This design was run with modified .lib files in place of the original ASAP7 PDK's. Gate delays, capacitances and power were changed (see the excerpt below), so these are not the results of the original ASAP7. The PDK's .lef, .gds and wire RC files are unchanged.

**src/rtl/pdm_mic_capture.sv**
```systemverilog
// rtl/pdm_mic_capture.sv - PDM microphone clocking, boxcar decimation to 16-bit PCM and RAM write sequencing
module pdm_mic_capture #(
  parameter int CLK_DIV    = 50,
  parameter int DECIM      = 64,
  parameter int GAIN_SHIFT = 10,
  parameter int ADDR_W     = 16,
  parameter int DEPTH      = 65536
) (
  input  logic              clk,
  input  logic              rst,
  input  logic              sw_record,
  output logic              MIC_CLK,
  input  logic              MIC_DATA,
  output logic              MIC_LR_SEL,
  output logic [ADDR_W-1:0] data_addr,
  output logic [15:0]       data_dout,
  output logic              data_we,
  output logic              rec_busy,
  output logic              rec_done
);

  localparam int DW     = $clog2(CLK_DIV);
  localparam int BW     = $clog2(DECIM);
  localparam int OW     = BW + 1;
  localparam int CW_RAW = OW + 1 + GAIN_SHIFT;
  localparam int CW     = (CW_RAW > 27) ? CW_RAW : 27;

  localparam logic [DW-1:0]     DIV_LAST  = DW'(CLK_DIV - 1);
  localparam logic [DW-1:0]     DIV_HALF  = DW'(CLK_DIV / 2);
  localparam logic [BW-1:0]     BIT_LAST  = BW'(DECIM - 1);
  localparam logic [ADDR_W-1:0] ADDR_LAST = ADDR_W'(DEPTH - 1);
  localparam logic signed [CW-1:0] CENTRE  = CW'(DECIM / 2);
  localparam logic signed [CW-1:0] POS_MAX = CW'(32767);
  localparam logic signed [CW-1:0] NEG_MIN = CW'(-32768);

  typedef enum logic [1:0] {IDLE, CAPTURE, DONE} state_t;

  state_t                 state;
  logic [DW-1:0]          div_cnt;
  logic [DW-1:0]          div_nxt;
  logic                   bit_evt;
  logic                   mic_m, mic_s;
  logic                   rec_m, rec_s;
  logic [BW-1:0]          bit_cnt;
  logic [OW-1:0]          ones;
  logic [OW-1:0]          ones_final;
  logic signed [CW-1:0]   centred;
  logic signed [CW-1:0]   scaled;
  logic [15:0]            sample;

  assign MIC_LR_SEL = 1'b0;

  always_comb begin
    div_nxt    = (div_cnt == DIV_LAST) ? '0 : div_cnt + 1'b1;
    bit_evt    = (div_cnt == DIV_LAST);
    ones_final = ones + OW'(mic_s);
    centred    = $signed({{(CW-OW){1'b0}}, ones_final}) - CENTRE;
    scaled     = centred <<< GAIN_SHIFT;
    if (scaled > POS_MAX)
      sample = 16'h7FFF;
    else if (scaled < NEG_MIN)
      sample = 16'h8000;
    else
      sample = scaled[15:0];
  end

  always_ff @(posedge clk or negedge rst) begin
    if (!rst) begin
      state     <= IDLE;
      div_cnt   <= '0;
      MIC_CLK   <= 1'b0;
      mic_m     <= 1'b0;
      mic_s     <= 1'b0;
      rec_m     <= 1'b0;
      rec_s     <= 1'b0;
      bit_cnt   <= '0;
      ones      <= '0;
      data_addr <= '0;
      data_dout <= '0;
      data_we   <= 1'b0;
      rec_busy  <= 1'b0;
      rec_done  <= 1'b0;
    end else begin
      div_cnt <= div_nxt;
      MIC_CLK <= (div_nxt >= DIV_HALF);
      mic_m   <= MIC_DATA;
      mic_s   <= mic_m;
      rec_m   <= sw_record;
      rec_s   <= rec_m;
      data_we <= 1'b0;
      case (state)
        IDLE: begin
          if (rec_s) begin
            state     <= CAPTURE;
            rec_busy  <= 1'b1;
            bit_cnt   <= '0;
            ones      <= '0;
            data_addr <= '0;
          end
        end
        CAPTURE: begin
          // Address advances after every completed write, even if recording stops on that cycle.
          if (data_we) begin
            if (data_addr == ADDR_LAST) begin
              state    <= DONE;
              rec_busy <= 1'b0;
              rec_done <= 1'b1;
            end else begin
              data_addr <= data_addr + 1'b1;
            end
          end
          if (!rec_s) begin
            state    <= IDLE;
            rec_busy <= 1'b0;
            rec_done <= 1'b0;
          end else if (bit_evt) begin
            if (bit_cnt == BIT_LAST) begin
              data_dout <= sample;
              data_we   <= 1'b1;
              bit_cnt   <= '0;
              ones      <= '0;
            end else begin
              bit_cnt <= bit_cnt + 1'b1;
              ones    <= ones_final;
            end
          end
        end
        DONE: begin
          if (!rec_s) begin
            state    <= IDLE;
            rec_done <= 1'b0;
          end
        end
        default: state <= IDLE;
      endcase
    end
  end

endmodule

```
**config.mk**
```make
export PLATFORM = asap7
export DESIGN_NAME = pdm_mic_capture
export DESIGN_NICKNAME = d
export VERILOG_FILES = /design/src/rtl/pdm_mic_capture.sv
export SDC_FILE = /design/constraint.sdc
export NUM_CORES = 1
export LEC_CHECK = 0
export ABC_CLOCK_PERIOD_IN_PS = 430
export BUFFER_PORTS_ARGS = -buffer_cell BUFx2_ASAP7_75t_R
export CORE_ASPECT_RATIO = 1.25
export CORE_MARGIN = 1
export CORE_UTILIZATION = 50
export CORNER = TC
export CTS_BUF_LIST = BUFx4_ASAP7_75t_R BUFx8_ASAP7_75t_R
export CTS_CLUSTER_DIAMETER = 25
export CTS_CLUSTER_SIZE = 40
export DETAILED_ROUTE_END_ITERATION = 12
export GPL_TIMING_DRIVEN = 0
export PLACE_DENSITY = 0.8
export SYNTH_ARGS = -nofsm -noshare
export SYNTH_HDL_FRONTEND = slang
export SYNTH_SLANG_ARGS = --single-unit
export TC_NLDM_LIB_FILES = /design/modified/asap7sc7p5t_AO_RVT_TT_nldm_211120.lib /design/modified/asap7sc7p5t_INVBUF_RVT_TT_nldm_220122.lib /design/modified/asap7sc7p5t_OA_RVT_TT_nldm_211120.lib /design/modified/asap7sc7p5t_SIMPLE_RVT_TT_nldm_211120.lib /design/modified/asap7sc7p5t_SEQ_RVT_TT_nldm_220123.lib
```
**constraint.sdc**
```tcl
# times in ps, capacitances in fF
create_clock -name clk -period 430 [get_ports clk]
set_input_delay 129 -clock clk [delete_from_list [all_inputs] [get_ports clk]]
set_output_delay 129 -clock clk [all_outputs]
set_load 0.5 [all_outputs]
```
**asap7_excerpts/config.mk**
```make
# Excerpt of asap7/config.mk
# A value set with ?= is a default, which the design's own settings replace.
export DONT_USE_CELLS          = *x1p*_ASAP7* *xp*_ASAP7*
export DONT_USE_CELLS          += SDF* ICG*
export IO_PLACER_H             ?= M4
export IO_PLACER_V             ?= M5
export MIN_ROUTING_LAYER       ?= M2
export MIN_CLK_ROUTING_LAYER   ?= M4
export MAX_ROUTING_LAYER       ?= M7
```
**asap7_excerpts/tech.lef**
```lef
# Excerpt of asap7/lef/asap7_tech_1x_201209.lef
LAYER M1
  TYPE ROUTING ;
  DIRECTION VERTICAL ;
  PITCH 0.036 ;
  WIDTH 0.018 ;
END M1
LAYER M2
  TYPE ROUTING ;
  DIRECTION HORIZONTAL ;
  WIDTH 0.018 ;
  PITCH 0.045 0.036 ;
END M2
LAYER M3
  TYPE ROUTING ;
  DIRECTION VERTICAL ;
  PITCH 0.036 ;
  WIDTH 0.018 ;
END M3
LAYER M4
  TYPE ROUTING ;
  DIRECTION HORIZONTAL ;
  PITCH 0.048 ;
  WIDTH 0.024 ;
END M4
LAYER M5
  TYPE ROUTING ;
  DIRECTION VERTICAL ;
  PITCH 0.048 ;
  WIDTH 0.024 ;
END M5
LAYER M6
  TYPE ROUTING ;
  DIRECTION HORIZONTAL ;
  PITCH 0.064 ;
  WIDTH 0.032 ;
END M6
LAYER M7
  TYPE ROUTING ;
  DIRECTION VERTICAL ;
  PITCH 0.064 ;
  WIDTH 0.032 ;
  TYPE ROUTING ;
  DIRECTION VERTICAL ;
END M7
# Excerpt of asap7/lef/asap7sc7p5t_28_R_1x_220121a.lef
SITE asap7sc7p5t
  CLASS CORE ;
  SIZE 0.054 BY 0.270 ;
END asap7sc7p5t
```
**asap7_excerpts/setRC.tcl**
```tcl
# Excerpt of asap7/setRC.tcl
# kohm/um and fF/um, for estimates until the routed wires are extracted.
set_layer_rc -layer M2 -resistance 4.62311E-02 -capacitance 1.84542E-01
set_layer_rc -layer M3 -resistance 3.63251E-02 -capacitance 1.53955E-01
set_layer_rc -layer M4 -resistance 2.03083E-02 -capacitance 1.89434E-01
set_layer_rc -layer M5 -resistance 1.93005E-02 -capacitance 1.71593E-01
set_layer_rc -layer M6 -resistance 1.18619E-02 -capacitance 1.76146E-01
set_layer_rc -layer M7 -resistance 1.25311E-02 -capacitance 1.47030E-01
set_wire_rc -signal -resistance 3.23151E-02 -capacitance 1.73323E-01
set_wire_rc -clock -resistance 5.13971E-02 -capacitance 1.44549E-01
```
**asap7_excerpts/modified/cells.lib**
```liberty
/* modified .lib: these are not the original PDK's values */
/* An excerpt, not the whole library; the values are the modified ones that the flow read. Cells:
   for some kinds of gate, the type with the most instances after synthesis of run 1. It also covers
   part of the worst setup path after layout of run 1. Delay tables are given for some arcs of that
   path, cut to the rows and columns near its slews and loads. The other tables are samples, cut to
   their first index points. Units and nominal conditions, the same in each file, are given once.
   Other cells, attributes and tables are omitted. */
/* /design/modified/asap7sc7p5t_AO_RVT_TT_nldm_211120.lib (modified) */
library (asap7sc7p5t_AO_RVT_TT_nldm_211120) {
  delay_model : table_lookup;
  capacitive_load_unit (1,ff);
  leakage_power_unit : "1pW";
  time_unit : "1ps";
  voltage_unit : "1V";
  nom_voltage : 0.7;
  lu_table_template (delay_template_7x7_x1) {
    variable_1 : input_net_transition;
    variable_2 : total_output_net_capacitance;
  }
  cell (AO21x1_ASAP7_75t_R) {
    area : 0.08748;
    leakage_power () {
      value : 57.0265;
    }
    pin (Y) {
      direction : output;
      function : "(A1 * A2) + (B)";
      timing () {
        related_pin : "A1";
        timing_sense : positive_unate;
        timing_type : combinational;
        cell_rise (delay_template_7x7_x1) {
          index_1 ("5, 10, 20");
          index_2 ("0.72, 1.44, 2.88");
          values ( \
            "14.9774, 17.917, 23.2587", \
            "15.9726, 18.9108, 24.2476", \
            "17.8006, 20.742, 26.0896" \
          );
        }
      }
    }
    pin (A1) {
      direction : input;
      capacitance : 0.4337;
    }
    pin (A2) {
      direction : input;
      capacitance : 0.444616;
    }
    pin (B) {
      direction : input;
      capacitance : 0.445175;
    }
  }
}
/* /design/modified/asap7sc7p5t_INVBUF_RVT_TT_nldm_220122.lib (modified) */
library (asap7sc7p5t_INVBUF_RVT_TT_nldm_211120) {
  lu_table_template (delay_template_7x7_x1) {
    variable_1 : input_net_transition;
    variable_2 : total_output_net_capacitance;
  }
  power_lut_template (power_template_7x7_x1) {
    variable_1 : input_transition_time;
    variable_2 : total_output_net_capacitance;
  }
  cell (BUFx2_ASAP7_75t_R) {
    area : 0.0729;
    leakage_power () {
      value : 114.598;
    }
    pin (Y) {
      direction : output;
      function : "A";
      timing () {
        related_pin : "A";
        timing_sense : positive_unate;
        timing_type : combinational;
        cell_rise (delay_template_7x7_x1) {
          index_1 ("5, 10, 20, 40, 80");
          index_2 ("1.44, 2.88");
          values ( \
            "22.6236, 27.053", \
            "24.9984, 29.3348", \
            "29.3142, 33.6798", \
            "36.4704, 40.9728", \
            "46.1677, 50.8042" \
          );
        }
      }
      internal_power () {
        related_pin : "A";
        rise_power (power_template_7x7_x1) {
          index_1 ("5, 10, 20");
          index_2 ("1.44, 2.88");
          values ( \
            "0.184221, 0.19303", \
            "0.180357, 0.188435", \
            "0.172315, 0.177472" \
          );
        }
      }
    }
    pin (A) {
      direction : input;
      capacitance : 0.42208;
    }
  }
  cell (INVx1_ASAP7_75t_R) {
    area : 0.04374;
    leakage_power () {
      value : 27.6258;
    }
    pin (Y) {
      direction : output;
      function : "!A";
      timing () {
        related_pin : "A";
        timing_sense : negative_unate;
        timing_type : combinational;
        cell_rise (delay_template_7x7_x1) {
          index_1 ("10, 20, 40");
          index_2 ("2.88, 5.76");
          values ( \
            "23.1993, 38.5089", \
            "28.3606, 43.4931", \
            "37.8364, 53.5489" \
          );
        }
      }
    }
    pin (A) {
      direction : input;
      capacitance : 0.619928;
    }
  }
}
/* /design/modified/asap7sc7p5t_OA_RVT_TT_nldm_211120.lib (modified) */
library (asap7sc7p5t_OA_RVT_TT_nldm_211120) {
  lu_table_template (delay_template_7x7_x1) {
    variable_1 : input_net_transition;
    variable_2 : total_output_net_capacitance;
  }
  power_lut_template (power_template_7x7_x1) {
    variable_1 : input_transition_time;
    variable_2 : total_output_net_capacitance;
  }
  cell (OAI21x1_ASAP7_75t_R) {
    area : 0.11664;
    leakage_power () {
      value : 98.0595;
    }
    pin (Y) {
      direction : output;
      function : "(!A1 * !A2) + (!B)";
      timing () {
        related_pin : "A1";
        timing_sense : negative_unate;
        timing_type : combinational;
        cell_rise (delay_template_7x7_x1) {
          index_1 ("5, 10, 20");
          index_2 ("0.72, 1.44");
          values ( \
            "7.64538, 9.75424", \
            "8.76796, 10.898", \
            "11.0964, 13.337" \
          );
        }
      }
      internal_power () {
        related_pin : "B";
        when : "(!A1 * A2)";
        rise_power (power_template_7x7_x1) {
          index_1 ("5, 10");
          index_2 ("0.72, 1.44, 2.88");
          values ( \
            "0.346816, 0.350541, 0.356527", \
            "0.336714, 0.343461, 0.345913" \
          );
        }
      }
    }
    pin (A1) {
      direction : input;
      capacitance : 0.789804;
    }
    pin (A2) {
      direction : input;
      capacitance : 0.676273;
    }
    pin (B) {
      direction : input;
      capacitance : 0.88799;
    }
  }
}
/* /design/modified/asap7sc7p5t_SIMPLE_RVT_TT_nldm_211120.lib (modified) */
library (asap7sc7p5t_SIMPLE_RVT_TT_nldm_211120) {
  lu_table_template (delay_template_7x7_x1) {
    variable_1 : input_net_transition;
    variable_2 : total_output_net_capacitance;
  }
  cell (AND3x1_ASAP7_75t_R) {
    area : 0.08748;
    leakage_power () {
      value : 56.4256;
    }
    pin (Y) {
      direction : output;
      function : "(A * B * C)";
      timing () {
        related_pin : "A";
        timing_sense : positive_unate;
        timing_type : combinational;
        cell_rise (delay_template_7x7_x1) {
          index_1 ("5, 10, 20");
          index_2 ("0.72, 1.44");
          values ( \
            "28.6932, 33.6481", \
            "30.3907, 35.4076", \
            "34.1453, 39.018" \
          );
        }
      }
    }
    pin (A) {
      direction : input;
      capacitance : 0.406931;
    }
    pin (B) {
      direction : input;
      capacitance : 0.38158;
    }
    pin (C) {
      direction : input;
      capacitance : 0.38108;
    }
  }
  cell (NAND2x1_ASAP7_75t_R) {
    area : 0.08748;
    leakage_power () {
      value : 45.6178;
    }
    pin (Y) {
      direction : output;
      function : "(!A) + (!B)";
      timing () {
        related_pin : "A";
        timing_sense : negative_unate;
        timing_type : combinational;
        cell_rise (delay_template_7x7_x1) {
          index_1 ("5, 10");
          index_2 ("0.72, 1.44, 2.88");
          values ( \
            "9.13185, 11.7403, 16.8281", \
            "10.6414, 13.3355, 18.4063" \
          );
        }
      }
    }
    pin (A) {
      direction : input;
      capacitance : 0.92087;
    }
    pin (B) {
      direction : input;
      capacitance : 0.921008;
    }
  }
  cell (NOR2x1_ASAP7_75t_R) {
    area : 0.08748;
    leakage_power () {
      value : 40.2108;
    }
    pin (Y) {
      direction : output;
      function : "(!A * !B)";
      timing () {
        related_pin : "A";
        timing_sense : negative_unate;
        timing_type : combinational;
        cell_rise (delay_template_7x7_x1) {
          index_1 ("5, 10");
          index_2 ("0.72, 1.44, 2.88");
          values ( \
            "7.69181, 10.017, 14.5977", \
            "8.93795, 11.2815, 15.886" \
          );
        }
      }
    }
    pin (A) {
      direction : input;
      capacitance : 0.761034;
    }
    pin (B) {
      direction : input;
      capacitance : 0.773057;
    }
  }
  cell (OR3x1_ASAP7_75t_R) {
    area : 0.08748;
    leakage_power () {
      value : 91.8714;
    }
    pin (Y) {
      direction : output;
      function : "(A) + (B) + (C)";
      timing () {
        related_pin : "A";
        timing_sense : positive_unate;
        timing_type : combinational;
        cell_rise (delay_template_7x7_x1) {
          index_1 ("5, 10, 20");
          index_2 ("0.72, 1.44");
          values ( \
            "17.03, 20.9472", \
            "19.1749, 23.0847", \
            "22.8549, 26.7741" \
          );
        }
      }
    }
    pin (A) {
      direction : input;
      capacitance : 0.485037;
    }
    pin (B) {
      direction : input;
      capacitance : 0.453511;
    }
    pin (C) {
      direction : input;
      capacitance : 0.453745;
    }
  }
  cell (TIEHIx1_ASAP7_75t_R) {
    area : 0.04374;
    leakage_power () {
      value : 0.771613;
    }
    pin (H) {
      direction : output;
      function : "1";
    }
  }
  cell (XNOR2x2_ASAP7_75t_R) {
    area : 0.16038;
    leakage_power () {
      value : 238.902;
    }
    pin (Y) {
      direction : output;
      function : "(A * B) + (!A * !B)";
      timing () {
        related_pin : "A";
        timing_sense : positive_unate;
        timing_type : combinational;
        when : "B";
        cell_rise (delay_template_7x7_x1) {
          index_1 ("5, 10, 20");
          index_2 ("1.44, 2.88, 5.76");
          values ( \
            "16.9815, 19.8474, 24.769", \
            "17.8769, 20.7424, 25.665", \
            "19.6202, 22.4762, 27.3805" \
          );
        }
      }
    }
    pin (A) {
      direction : input;
      capacitance : 1.02129;
    }
    pin (B) {
      direction : input;
      capacitance : 0.987365;
    }
  }
}
/* /design/modified/asap7sc7p5t_SEQ_RVT_TT_nldm_220123.lib (modified) */
library (asap7sc7p5t_SEQ_RVT_TT_nldm_220123) {
  lu_table_template (delay_template_7x7) {
    variable_1 : input_net_transition;
    variable_2 : total_output_net_capacitance;
  }
  power_lut_template (passive_power_template_7x1) {
    variable_1 : input_transition_time;
  }
  cell (DFFASRHQNx1_ASAP7_75t_R) {
    area : 0.37908;
    leakage_power () {
      value : 285.669;
    }
    pin (QN) {
      direction : output;
      function : "IQN";
      timing () {
        related_pin : "CLK";
        timing_sense : non_unate;
        timing_type : rising_edge;
        cell_fall (delay_template_7x7) {
          index_1 ("20, 40, 80");
          index_2 ("1.44, 2.88");
          values ( \
            "60.0561, 68.6909", \
            "65.4378, 74.0752", \
            "73.2451, 81.885" \
          );
        }
      }
    }
    pin (CLK) {
      direction : input;
      capacitance : 0.337916;
      internal_power () {
        when : "(!D * !RESETN * !SETN * !QN)";
        rise_power (passive_power_template_7x1) {
          index_1 ("5, 10, 20");
          values ( \
            "0.363139, 0.359187, 0.35255" \
          );
        }
      }
    }
    pin (D) {
      direction : input;
      capacitance : 0.410026;
    }
    pin (RESETN) {
      direction : input;
      capacitance : 0.540047;
    }
    pin (SETN) {
      direction : input;
      capacitance : 0.787999;
    }
    ff (IQN,IQNN) {
      clear : "!SETN";
      clocked_on : "CLK";
      next_state : "!D";
      preset : "!RESETN";
    }
  }
}
```
# results with the modified .lib
**Word-level counts from Yosys, hierarchy flattened**

Cells that the tools add are included.

- Input port bits: 4
- Register bits: 61
- Word-level logic and storage cells: 81

- Add/sub/neg operators: 5
- $lt $le $gt $ge: 3
- Equality and inequality tests: 13
- Mux-type cells: 37
- Reduce and logical (&&, ||, !) cells: 9

Operators by type and width:

| cell | count |
|---|---|
| $mux W16 | 5 |
| $pmux W16 S2 | 1 |
| $mux W6 | 5 |
| $mux W7 | 4 |
| $reduce_and A4 Y1 | 6 |
| $gt A18 B16 Y1 const B | 1 |
| $lt A18 B16 Y1 const B | 1 |
| $add A16 B1 Y16 const B | 1 |
| $eq A16 B16 Y1 const B | 1 |
| $pmux W7 S2 | 1 |
| $add A6 B1 Y6 const B | 2 |
| $eq A6 B6 Y1 const B | 2 |
| $mux W1 | 12 |
| $ne A2 B2 Y1 const B | 6 |
| $pmux W6 S2 | 1 |
| $mux W2 | 5 |
| $sub A7 B6 Y8 const B | 1 |
| $add A7 B1 Y7 | 1 |
| $ge A6 B5 Y1 const B | 1 |
| $ne A3 B3 Y1 const B | 2 |
| $pmux W2 S3 | 1 |
| $pmux W1 S2 | 2 |
| $reduce_bool A2 Y1 | 2 |
| $eq A2 B1 Y1 const B | 1 |
| other kinds (2) | 2 |

**Longest topological paths before layout**

Gate-level depths: netlist of run 1.

- Depth after elaboration: 5
- Mapped depth: 8
- Depth with buffers taken out: 5

**Worst setup path after synthesis of run 1**

No wires, ideal clock.

- Path type: register -> register
- Start: reg data_addr[0]
- End: reg data_addr[11]
- Library setup time: 7.5 ps
- Arrival: 347.1 ps
- Path buffers: 2
- Path slack: 75.4 ps
- Required time: 422.5 ps
- Cell stages (with the launch flop): 8
- Period minus slack after synthesis: 354.6 ps
- Path through: DFFASRHQNx1 > OR5x1 > OR4x1 > BUFx6f > OR3x1 > OA211x2 > AO221x1 > BUFx6f

- Cells in the longest elaborated chain, start to end: 4
- Elaborated cells on any way between the ends: 7
- Those cells by class: add/sub: 1; eq/ne: 2; mux: 3; reduce/logical: 1

RTL lines:

| item | RTL line | RTL |
|---|---|---|
| from (decl) | 15 | `output logic [ADDR_W-1:0] data_addr,` |
| from (signal assigned) | 109 | `data_addr <= data_addr + 1'b1;` |
| $add A16 B1 Y16 | 109 |  |
| $mux W16 | 104 | `if (data_addr == ADDR_LAST) begin` |
| $mux W16 | 103 | `if (data_we) begin` |
| $pmux W16 S2 | 91 | `case (state)` |

Several ways; a longest one is shown, not always the timed one. The select of a mux whose other input is x is not followed.
A chain may end at the register's enable or synchronous reset.

**Use of the excerpt's cells after synthesis of run 1**

Cells by type:

| cell | count | area of all instances (µm²) |
|---|---|---|
| DFFASRHQNx1 | 52 | 19.712 |
| INVx1 | 46 | 2.012 |
| BUFx2 | 40 | 2.916 |
| OAI21x1 | 25 | 2.916 |
| OR3x1 | 21 | 1.837 |
| NOR2x1 | 13 | 1.137 |
| AND3x1 | 10 | 0.875 |
| AO21x1 | 10 | 0.875 |
| NAND2x1 | 8 | 0.700 |
| XNOR2x2 | 6 | 0.962 |
| TIEHIx1 | 1 | 0.044 |
| types not in the excerpt (19) | 86 | 9.623 |
| total | 318 | 43.609 |

**Worst setup path after layout of run 1, arc by arc**

Extracted parasitics: loads include the wires, and delays are computed at the effective capacitance, not at the whole load.

- Path type: register -> output
- Clock arrival at the launching flip-flop: 74.9 ps

Arcs:

| cell | timing arc | transitions | input wire delay (ps) | slew at the input (ps) | load (fF) | arc delay (ps) | arrival at the output (ps) |
|---|---|---|---|---|---|---|---|
| DFFASRHQNx1 | CLK -> QN | rise -> fall | 0.0 | 31.3 | 1.98 | 66.2 | 141.1 |
| INVx1 | A -> Y | fall -> rise | 0.2 | 30.8 | 4.89 | 44.0 | 185.3 |
| BUFx2 | A -> Y | rise -> rise | 0.6 | 66.3 | 0.65 | 40.3 | 226.2 |
| BUFx2 | A -> Y | rise -> rise | 0.1 | 12.5 | 0.87 | 24.4 | 250.7 |

- Arrival: 250.8 ps
- Required time: 301.0 ps
- Path slack: 50.2 ps

# results with the modified .lib
==> metrics.md, run 1 <==
| Metric | Value |
|---|---|
| Maxcap violations | 0 |
| Period utilisation layout | 88.3% |
| M4 wire len | 42 um |
| Antenna-violating nets left | 0 |
| WL/cell | 1.49 um |
| Status | finished, final reports clean |
| Total track usage | 7.24% |
| Final Power | between 0.2 and 0.25 mW |
| Cell Count, Final, Fillers Out | 492 |
| IO Port Bufs | 39 |
| CP Max Fanout | 10 |
| Final core occ | 60.6% |
| Worst hold slack | approximately 42 ps |
| Worst-skew pair later-pin latency | 76 ps |
| # IOs | 41 |
| Number of unique standard cell types used by synthesis | 30 |
| Setup TNS | 0 ps |
| Clk sinks | 52 |
| Vias in the first global route | about 2.8k |
| DP Area | 50.9 um^2 |
| Die X | 10.4 um |
| Post-Layout Inst Area | about 52 um^2 |
| Final nets | 419 |
| Final Hold Viols | 0 |
| Critical setup path kind | flop to primary output |
| Post-synth ARST share | 100% |
| Ratio of cells with drive above 1 in the final layout | 32.7% |
| Lkg Pwr | ~33 nW |
| Root buffer cell | BUFx4 |
| Register area share after synthesis | 45.2% |
| Main synth FF type | DFFASRHQNx1 |
| DR iter-0 viols | 80 |
| Top sig layer | M5 |
| Setup Fix Bufs, Post-CTS | 0 |
| Reg clk slew, reported paths | 31 ps |
| Synth top area share | about 45% |
| Worst setup EP type | primary output |
| Least-Margin Pin Slew | 235 ps |
| Vias | ~3k |
| Area Growth Syn to Fin | 18.6% |
| Pwr dens | 3900 nW/um^2 |
| Register bit total from synthesis | 52 |
| Hold_buf cts | 0 |
| Die H | 12.4 um |
| Maximum vdd drop | 1.40 mV |
| Hold Path Class | flop to flop |
| Fmax | 2.63 GHz |
| DRC viols | 0 |
| Setup-failing EPs final | 0 |
| Pin count of the biggest net entering global routing | 53 |
| Setup WS post-layout | 50.2 ps |
| Top cells by area, synth | DFFASRHQNx1 (45%), BUFx2 (6.7%), OAI21x1 (6.7%), INVx1 (4.6%), OA21x2 (4.2%) |
| Gr ovfl total | 0 |
| N_diodes | 0 |
| Synth Instances | roughly 320 |
| First-pass GRT wire length | 1230 um |
| CP Launch Type | flop |
| Row count | 38 |
| Dpl ws | just under 60 ps |
| Final setup skew | about 4.7 ps |
| Syn Area/Cell | 0.137 um^2 |
| Arrival time worst endpoint | 251 ps |
| # resized after CTS | 0 |
| Clk buf depth | 2 |
| Core ar. | 85.3 um^2 |
| Wire length on M2 | approximately 250 um |
| Post-Syn Area | roughly 44 um^2 |
| Max Slew Vio Count | 0 |
| Cell count after placement | approximately 480 |
| CTS H-Tree Depth | 2 |
| Initial Util | 51.1% |
| Min Tclk post-route | ~380 ps |
| Worst Path Required | between 300 and 400 ps |
| CTS tree | done |
| RSZ-0062 raised after global routing | no |
| Final WL | 735 um |
| Yosys warning count | 1 |
| DP Wirelength | 560 um |
| CTS Buf Count | 5 |
| DRT Pass-1 Iters | 4 |
| Routed wl M3 | 414 um |
| RD Place Congestion | 0.555 |
| Max-slew headroom | a little over a quarter |
| Die area | between 100 and 150 um^2 |
| Synth area leader | DFFASRHQNx1 |
| Vias per cell | 6.15 |
where the power goes:
part	switching, mW	internal, mW	total, mW
combinational	0.0104	0.00676	0.0171
sequential	0.000483	0.116	0.116
clock	0.0361	0.0320	0.0681
synth_stat cells (5+ instances only):
| cell | instances |
|---|---|
| AOI22x1 | 6 |
| BUFx2 | 40 |
| AO21x1 | 10 |
| OR4x1 | 14 |
| AOI21x1 | 5 |
| OAI21x1 | 25 |
| OR3x1 | 21 |
| AND3x1 | 10 |
| OR5x1 | 6 |
| AO221x1 | 5 |
| XNOR2x2 | 6 |
| OA21x2 | 18 |
| NAND2x1 | 8 |
| INVx1 | 46 |
| NOR2x1 | 13 |
| AND2x2 | 9 |
| OA211x2 | 5 |
| DFFASRHQNx1 | 52 |
cell usage in the layout (no fill, tap or decap):
cell,Yosys,final
AND2x2,9,9
AND3x1,10,10
AO21x1,10,10
AO221x1,5,5
AO22x1,1,1
AO32x1,2,2
AOI211x1,1,1
AOI21x1,5,5
AOI22x1,6,6
BUFx2,40,79
BUFx3,2,2
BUFx4,0,5
BUFx4f,1,1
BUFx6f,2,2
BUFx8,0,1
DFFASRHQNx1,52,52
INVx1,46,46
INVx2,1,3
NAND2x1,8,8
NOR2x1,13,13
OA211x2,5,5
OA21x2,18,18
OAI21x1,25,25
OAI22x1,2,2
OR2x2,3,3
OR3x1,21,21
OR4x1,14,14
OR5x1,6,6
TIEHIx1,1,52
TIELOx1,1,1
XNOR2x2,6,6
XOR2x2,2,2
final timing paths:
check	start	to	slack (ps)	depth (start not counted)
hold / removal	div_cnt[0]	div_cnt[0]	42	0
max in group asynchronous	rst	data_addr[7]	281	1
setup reg to reg	data_addr[0]	data_addr[11]	56	7
min in group asynchronous	rst	ones[5]	105	1
setup / recovery	data_dout[9]	data_dout[6]	50	3
hold reg to reg	div_cnt[0]	div_cnt[0]	42	0
sequential cells by signal (all words and copies together) (netlist names), 2 cells and up:
name       flops
state          2
data_dout      7
data_addr     16
ones           7
div_cnt        6
bit_cnt        6
final cells by class:
cell class	count	area [um^2]
Fill cell	503	33.6
Sequential cell	52	19.7
Multi-Input combinational cell	172	18.2
Buffer	45	3.50
Timing Repair Buffer	39	2.84
Tie cell	53	2.32
Tap cell	76	2.22
Inverter	47	2.07
Clock buffer	6	0.685
Clock inverter	2	0.117
cell families after synthesis:
kind of cell | after synthesis | synth area share (%)
buf+inv | 92 | 12.8
other cells | 2 | 0.201
compound gates | 80 | 21.2
flops | 52 | 45.2
xor+xnor | 8 | 2.94
simple gates | 84 | 17.7
per-layer routing:
metal	global-route usage, %	up-vias
M2	14.2	1680
M1	-	1186
M6	0	0
M4	1.96	33
M7	0	-
M5	2.57	0
M3	16.4	129
worst max-delay path, stage by stage, from the launching register on:
cell         delay (ps)
DFFASRHQNx1          66
INVx1                44
BUFx2                40
BUFx2                24
No activity file was read; power rests on OpenSTA's default activity.
==> run 2: changes to the inputs <==
--- a/config.mk
+++ b/config.mk
@@ -7,16 +7,18 @@
 export LEC_CHECK = 0
 export ABC_CLOCK_PERIOD_IN_PS = 430
 export BUFFER_PORTS_ARGS = -buffer_cell BUFx2_ASAP7_75t_R
+export CELL_PAD_IN_SITES_DETAIL_PLACEMENT = 1
+export CELL_PAD_IN_SITES_GLOBAL_PLACEMENT = 2
 export CORE_ASPECT_RATIO = 1.25
 export CORE_MARGIN = 1
-export CORE_UTILIZATION = 50
+export CORE_UTILIZATION = 40
 export CORNER = TC
 export CTS_BUF_LIST = BUFx4_ASAP7_75t_R BUFx8_ASAP7_75t_R
 export CTS_CLUSTER_DIAMETER = 25
 export CTS_CLUSTER_SIZE = 40
 export DETAILED_ROUTE_END_ITERATION = 12
 export GPL_TIMING_DRIVEN = 0
-export PLACE_DENSITY = 0.8
+export PLACE_DENSITY = 0.91
 export SYNTH_ARGS = -nofsm -noshare
 export SYNTH_HDL_FRONTEND = slang
 export SYNTH_SLANG_ARGS = --single-unit
# results with the modified .lib
==> metrics.md, run 2 (synthesis results as in run 1) <==
| Metric | Value |
|---|---|
| Top Registers | data_addr x16, data_dout x7, ones x7 |
| Commonest non-fill, non-tap cell in the layout | BUFx2 |
| Final WL | 811 um (+10%) |
| CP Max Fanout | 10 (unchanged) |
| Vias per cell | 6.15 (about the same) |
| Area Growth Syn to Fin | 19.3% |
| WL/cell | 1.62 um (+8.6%) |
| Worst-skew pair later-pin latency | 75 ps (about the same) |
| Hold_buf cts | 0 (unchanged) |
| First-pass GRT wire length | 1350 um (+9.2%) |
| Row count | 42 (+11%) |
| Multi-input gate area | 18.2 um^2 (unchanged) |
| DRC viols | 0 (unchanged) |
| DRT Pass-1 Iters | 2 (-2) |
| Least-Margin Pin Slew | 241 ps (+5.51 ps) |
| Fmax | 2.63 GHz (about the same) |
| Status | finished, final reports clean |
| Gr ovfl total | 0 (unchanged) |
| Worst Path Required | 494 ps (+193 ps) |
| Reg clk slew, reported paths | 31 ps (about the same) |
| Setup Fix Bufs, Post-CTS | 0 (unchanged) |
| Clk buf depth | 2 (unchanged) |
| Lkg Pwr | 33.2 nW (+0.44%) |
| Antenna-violating nets left | 0 (unchanged) |
| Critical setup path kind | flop to flop |
| Total track usage | 6.69% (-0.55 points) |
| Min Tclk post-route | 380 ps (-0.0722 ps) |
| Final setup skew | 4.12 ps (-0.539 ps) |
| Most flops, register | data_addr |
| Die X | 11.3 um (+9.5%) |
| Setup TNS | 0 ps (unchanged) |
| Final nets | 419 (unchanged) |
| Pwr dens | 4010 nW/um^2 (+2.8%) |
| Ratio of cells with drive above 1 in the final layout | 32.7% (unchanged) |
| Cell Count, Final, Fillers Out | 500 (+1.6%) |
| Vias in the first global route | 2,982 (+6.8%) |
| Final Hold Viols | 0 (unchanged) |
| Core ar. | 105 um^2 (+23%) |
| Cell count after placement | 492 (+1.7%) |
| IO Port Bufs | 39 (unchanged) |
| Maximum vdd drop | 1.31 mV (-6.7%) |
| RSZ-0062 raised after global routing | no |
| Clk sinks | 52 (unchanged) |
| RD Place Congestion | 0.525 (-5.4%) |
| Arrival time worst endpoint | 443 ps (+193 ps) |
| Vias | 3,075 (+1.6%) |
| DP Wirelength | 610 um (+8.8%) |
| Root buffer cell | BUFx4 |
| Most frequent cells in the layout | BUFx2 (79), DFFASRHQNx1 (52), TIEHIx1 (52), INVx1 (46), OAI21x1 (25) |
| # IOs | 41 (unchanged) |
| DR iter-0 viols | 94 (+18%) |
| Max Slew Vio Count | 0 (unchanged) |
| FILL cells | 714 (+42%) |
| # resized after CTS | 0 (unchanged) |
| CTS H-Tree Depth | 2 (unchanged) |
| CTS Buf Count | 5 (unchanged) |
| Hold Path Class | flop to flop |
| Largest register FFs | 16 (unchanged) |
| Max-slew headroom | 24.8% (-1.7 points) |
| Worst setup EP type | flop |
| Period utilisation layout | 88.3% (about the same) |
| Pin count of the biggest net entering global routing | 53 (unchanged) |
| CP Launch Type | flop |
| Die area | 155 um^2 (+20%) |
| CTS tree | done |
| Maxcap violations | 0 (unchanged) |
| Initial Util | 41.4% (-9.7 points) |
| Storage cell area | 19.7 um^2 (unchanged) |
| Die H | 13.7 um (+9.9%) |
| Setup-failing EPs final | 0 (unchanged) |
| N_diodes | 0 (unchanged) |
[run 2: cell types whose count changed in the layout (fill, tap and decap cells not counted)]
| cell | change |
|---|---|
| BUFx4 | +2 |
| INVx2 | -2 |
[run 2: power breakdown]
group	total, mW	leakage [nW]	internal, mW	switching, mW
clock	0.0748	0.902	0.0391	0.0357
combinational	0.0174	24.5	0.00676	0.0106
sequential	0.116	7.75	0.116	0.000472
total	0.209	33.2	0.162	0.0468
[run 2: final timing paths]
| path | from | to | slack (ps) | depth (start not counted) |
|---|---|---|---|---|
| setup / recovery | data_addr[0] | data_addr[11] | 50 | 7 |
| hold reg to reg | div_cnt[0] | div_cnt[0] | 43 | 0 |
| min in group asynchronous | rst | data_dout[12] | 109 | 1 |
| setup reg to reg | data_addr[0] | data_addr[11] | 50 | 7 |
| max in group asynchronous | rst | data_addr[4] | 281 | 1 |
| hold / removal | div_cnt[0] | div_cnt[0] | 43 | 0 |
[run 2: final cells by class]
type,instances,area share (%)
tap,84,4.71
clock buffer,8,1.71
tie,53,4.46
inverter,47,3.98
timing repair buffer,39,5.47
sequential,52,37.9
multi-input combinational,172,35.1
buffer,45,6.73
[run 2: worst max-delay path: stages (launching register included)]
cell         delay (ps)
DFFASRHQNx1          74
OR5x1                83
OR4x1                62
BUFx6f               34
OAI21x1              18
AND2x2               40
AO221x1              31
BUFx6f               22
[run 2: through the flow]
step	setup WS, ps	hold WS [ps]	util (%)	instance area, um^2	total power [mW]
6_report	50.3	42.5	49.4	52.0	0.209
5_1_grt	36.7	42.4	49.4	52.0	0.216
2_1_floorplan	75.4	40.3	-	45.8	0.133
3_5_place_dp	53.5	42.5	48.5	51.1	0.138
4_1_cts	51.0	41.8	49.4	52.0	0.210
3_3_place_gp	55.9	42.0	48.5	51.1	0.138
[run 2: per-layer routing]
| metal | wire length (um) | GRT usage, % |
|---|---|---|
| M2 | 294 | 13.4 |
| M3 | 445 | 14.8 |
| M4 | 37 | 1.70 |
| M5 | 33 | 2.54 |
| M6 | 0 | 0 |
| M7 | 0 | 0 |
==> run 3: changes to the inputs <==
--- a/config.mk
+++ b/config.mk
@@ -7,6 +7,7 @@
 export LEC_CHECK = 0
 export ABC_CLOCK_PERIOD_IN_PS = 430
 export BUFFER_PORTS_ARGS = -buffer_cell BUFx2_ASAP7_75t_R
+export CAP_MARGIN = 20
 export CELL_PAD_IN_SITES_DETAIL_PLACEMENT = 1
 export CELL_PAD_IN_SITES_GLOBAL_PLACEMENT = 2
 export CORE_ASPECT_RATIO = 1.25
@@ -19,6 +20,7 @@
 export DETAILED_ROUTE_END_ITERATION = 12
 export GPL_TIMING_DRIVEN = 0
 export PLACE_DENSITY = 0.91
+export REMOVE_ABC_BUFFERS = 1
 export SYNTH_ARGS = -nofsm -noshare
 export SYNTH_HDL_FRONTEND = slang
 export SYNTH_SLANG_ARGS = --single-unit
# results with the modified .lib
==> metrics.md, run 3 (synthesis results as in run 1) <==
| Metric | Value |
|---|---|
| DRT Pass-1 Iters | 4 (+2) |
| Worst Hold End | mic_s |
| M4 wire len | 54 um (+46%) |
| Max Slew Vio Count | 0 (unchanged) |
| Worst-skew pair later-pin latency | 75 ps (about the same) |
| Pwr dens | 4240 nW/um^2 (+5.6%) |
| Most used routing layer | M3 |
| Gr ovfl total | 0 (unchanged) |
| DR iter-0 viols | 75 (-20%) |
| Die area | 155 um^2 (unchanged) |
| Row count | 42 (unchanged) |
| Arrival time worst endpoint | 456 ps (+13 ps) |
| Final nets | 374 (-11%) |
| Total track usage | 6.55% (-0.14 points) |
| Gate power share | 7.6% (-0.7 points) |
| Clk buf depth | 2 (unchanged) |
| Vias | 2,835 (-7.8%) |
| Clk sinks | 52 (unchanged) |
| Worst Path Required | 489 ps (-4 ps) |
| Worst setup EP type | flop |
| Final Hold Viols | 0 (unchanged) |
| Pin count of the biggest net entering global routing | 53 (unchanged) |
| Maxcap violations | 0 (unchanged) |
| Die H | 13.7 um (unchanged) |
| HP Start | mic_m |
| Switching power | 0.0477 mW (+1.9%) |
| Dpl ws | 41.4 ps (-12.0 ps) |
| Area Growth Syn to Fin | 11.2% |
| Root buffer cell | BUFx4 |
| Top Registers | data_addr x16, data_dout x7, ones x7 |
| Antenna-violating nets left | 0 (unchanged) |
| IO Port Bufs | 39 (unchanged) |
| Setup WS post-layout | 33.0 ps (-17.3 ps) |
| Setup-failing EPs final | 0 (unchanged) |
| Lkg Pwr | 27.6 nW (-17%) |
| Core ar. | 105 um^2 (unchanged) |
| Initial Util | 41.4% (unchanged) |
| Reg clk slew, reported paths | 33 ps (+2 ps) |
| CTS tree | done |
| CP Launch Type | flop |
| Least-Margin Pin Slew | 248 ps (+7.08 ps) |
| RD Place Congestion | 0.530 (+0.97%) |
| Max-slew headroom | 22.6% (-2.2 points) |
| Reg2reg path depth | 5 (-2) |
| Reg2Reg Setup Slack | 33 ps (-17 ps) |
| DP Wirelength | 562 um (-7.8%) |
| Status | finished, final reports clean |
| Reg2reg end | data_addr[11] |
| Hold_buf cts | 0 (unchanged) |
| GR Layer Usage M4 | 2.15% (+0.45 points) |
| Crit Reg-Reg Startpoint | data_addr[0] |
| DRC viols | 0 (unchanged) |
| Setup TNS | 0 ps (unchanged) |
| Largest register FFs | 16 (unchanged) |
| CTS Buf Count | 5 (unchanged) |
| Maximum vdd drop | 2.00 mV (+53%) |
| Vias in the first global route | 2,861 (-4.1%) |
| # resized after CTS | 0 (unchanged) |
| M3 usage | 14.5% (-0.36 points) |
| Most frequent cells in the layout | DFFASRHQNx1 (52), TIEHIx1 (52), INVx1 (46), BUFx2 (39), OAI21x1 (25) |
| Vias per cell | 6.23 (+1.3%) |
| Most flops, register | data_addr |
| Clock share of power | 35.6% (-0.3 points) |
| Hold path cells | 1 (+1) |
| Cell Count, Final, Fillers Out | 455 (-9.0%) |
| RSZ-0062 raised after global routing | no |
| Global-route M2 utilization | 13.8% (+0.41 points) |
| Period utilisation layout | 92.3% (+4.0 points) |
| Seq pwr share | 56.8% (+1.0 points) |
| Fmax | 2.52 GHz (-4.4%) |
| Min Tclk post-route | 397 ps (+17.3 ps) |
| WL/cell | 1.70 um (+4.9%) |
| CTS H-Tree Depth | 2 (unchanged) |
| Final setup skew | 4.43 ps (+0.306 ps) |
| Wire length on M2 | 292 um (-0.68%) |
| Worst hold slack | 46.8 ps (+4.27 ps) |
| Final WL | 774 um (-4.6%) |
| # IOs | 41 (unchanged) |
| Internal power | 0.158 mW (-2.5%) |
| Die X | 11.3 um (unchanged) |
| Ratio of cells with drive above 1 in the final layout | 24.5% (-8.2 points) |
| Setup Fix Bufs, Post-CTS | 0 (unchanged) |
| N_diodes | 0 (unchanged) |
| Critical setup path kind | flop to flop |
| Sw frac | 23.2% (+0.79 points) |
| Hold Path Class | flop to flop |
| Routed wl M3 | 416 um (-6.5%) |
| First-pass GRT wire length | 1330 um (-1.3%) |
| CP Max Fanout | 14 (+4) |
| Cell count after placement | 447 (-9.1%) |
==> run 3: per-layer routing <==
metal	part of all wire (%)	up-vias
M7	0	-
M6	0	0
M3	54	104
M1	-	1096
M2	38	1620
M5	1.3	0
M4	7.0	15
==> run 3: final cells by class <==
type | count | area (um^2)
multi-input combinational | 172 | 18.2
inverter | 47 | 2.07
clock inverter | 1 | 0.0729
tap | 84 | 2.45
timing repair buffer | 39 | 2.84
tie | 53 | 2.32
fill | 706 | 56.8
sequential | 52 | 19.7
clock buffer | 7 | 0.787
==> run 3: worst max path at each step <==
stage                      start       endpoint
floorplan           data_addr[0]   data_addr[5]
global placement    data_addr[0]  data_addr[11]
detailed placement  data_addr[0]   data_addr[5]
CTS                 data_addr[0]  data_addr[11]
global route        data_addr[0]  data_addr[11]
finish              data_addr[0]  data_addr[11]
==> run 3: metrics by stage <==
stage / cell area [um^2] / utilization [%] / power [mW]
4_1_cts: 48.5 / 46.0 / 0.208
3_3_place_gp: 47.6 / 45.2 / 0.136
2_1_floorplan: 42.3 / - / 0.132
6_report: 48.5 / 46.0 / 0.205
5_1_grt: 48.5 / 46.0 / 0.213
3_5_place_dp: 47.6 / 45.2 / 0.136
==> run 3: power groups by stage <==
stage               Clock [mW]  Combinational (mW)  Sequential (mW)
global route            0.0789              0.0170            0.117
CTS                     0.0753              0.0157            0.117
floorplan                    0              0.0114            0.121
finish                  0.0731              0.0157            0.117
detailed placement           0              0.0157            0.121
global placement             0              0.0156            0.121
==> run 3: critical path, stage by stage (launching register included) <==
cell	delay, ps
DFFASRHQNx1	73
OR5x1	81
OR4x1	92
OAI21x1	52
AND2x2	51
AO221x1	28
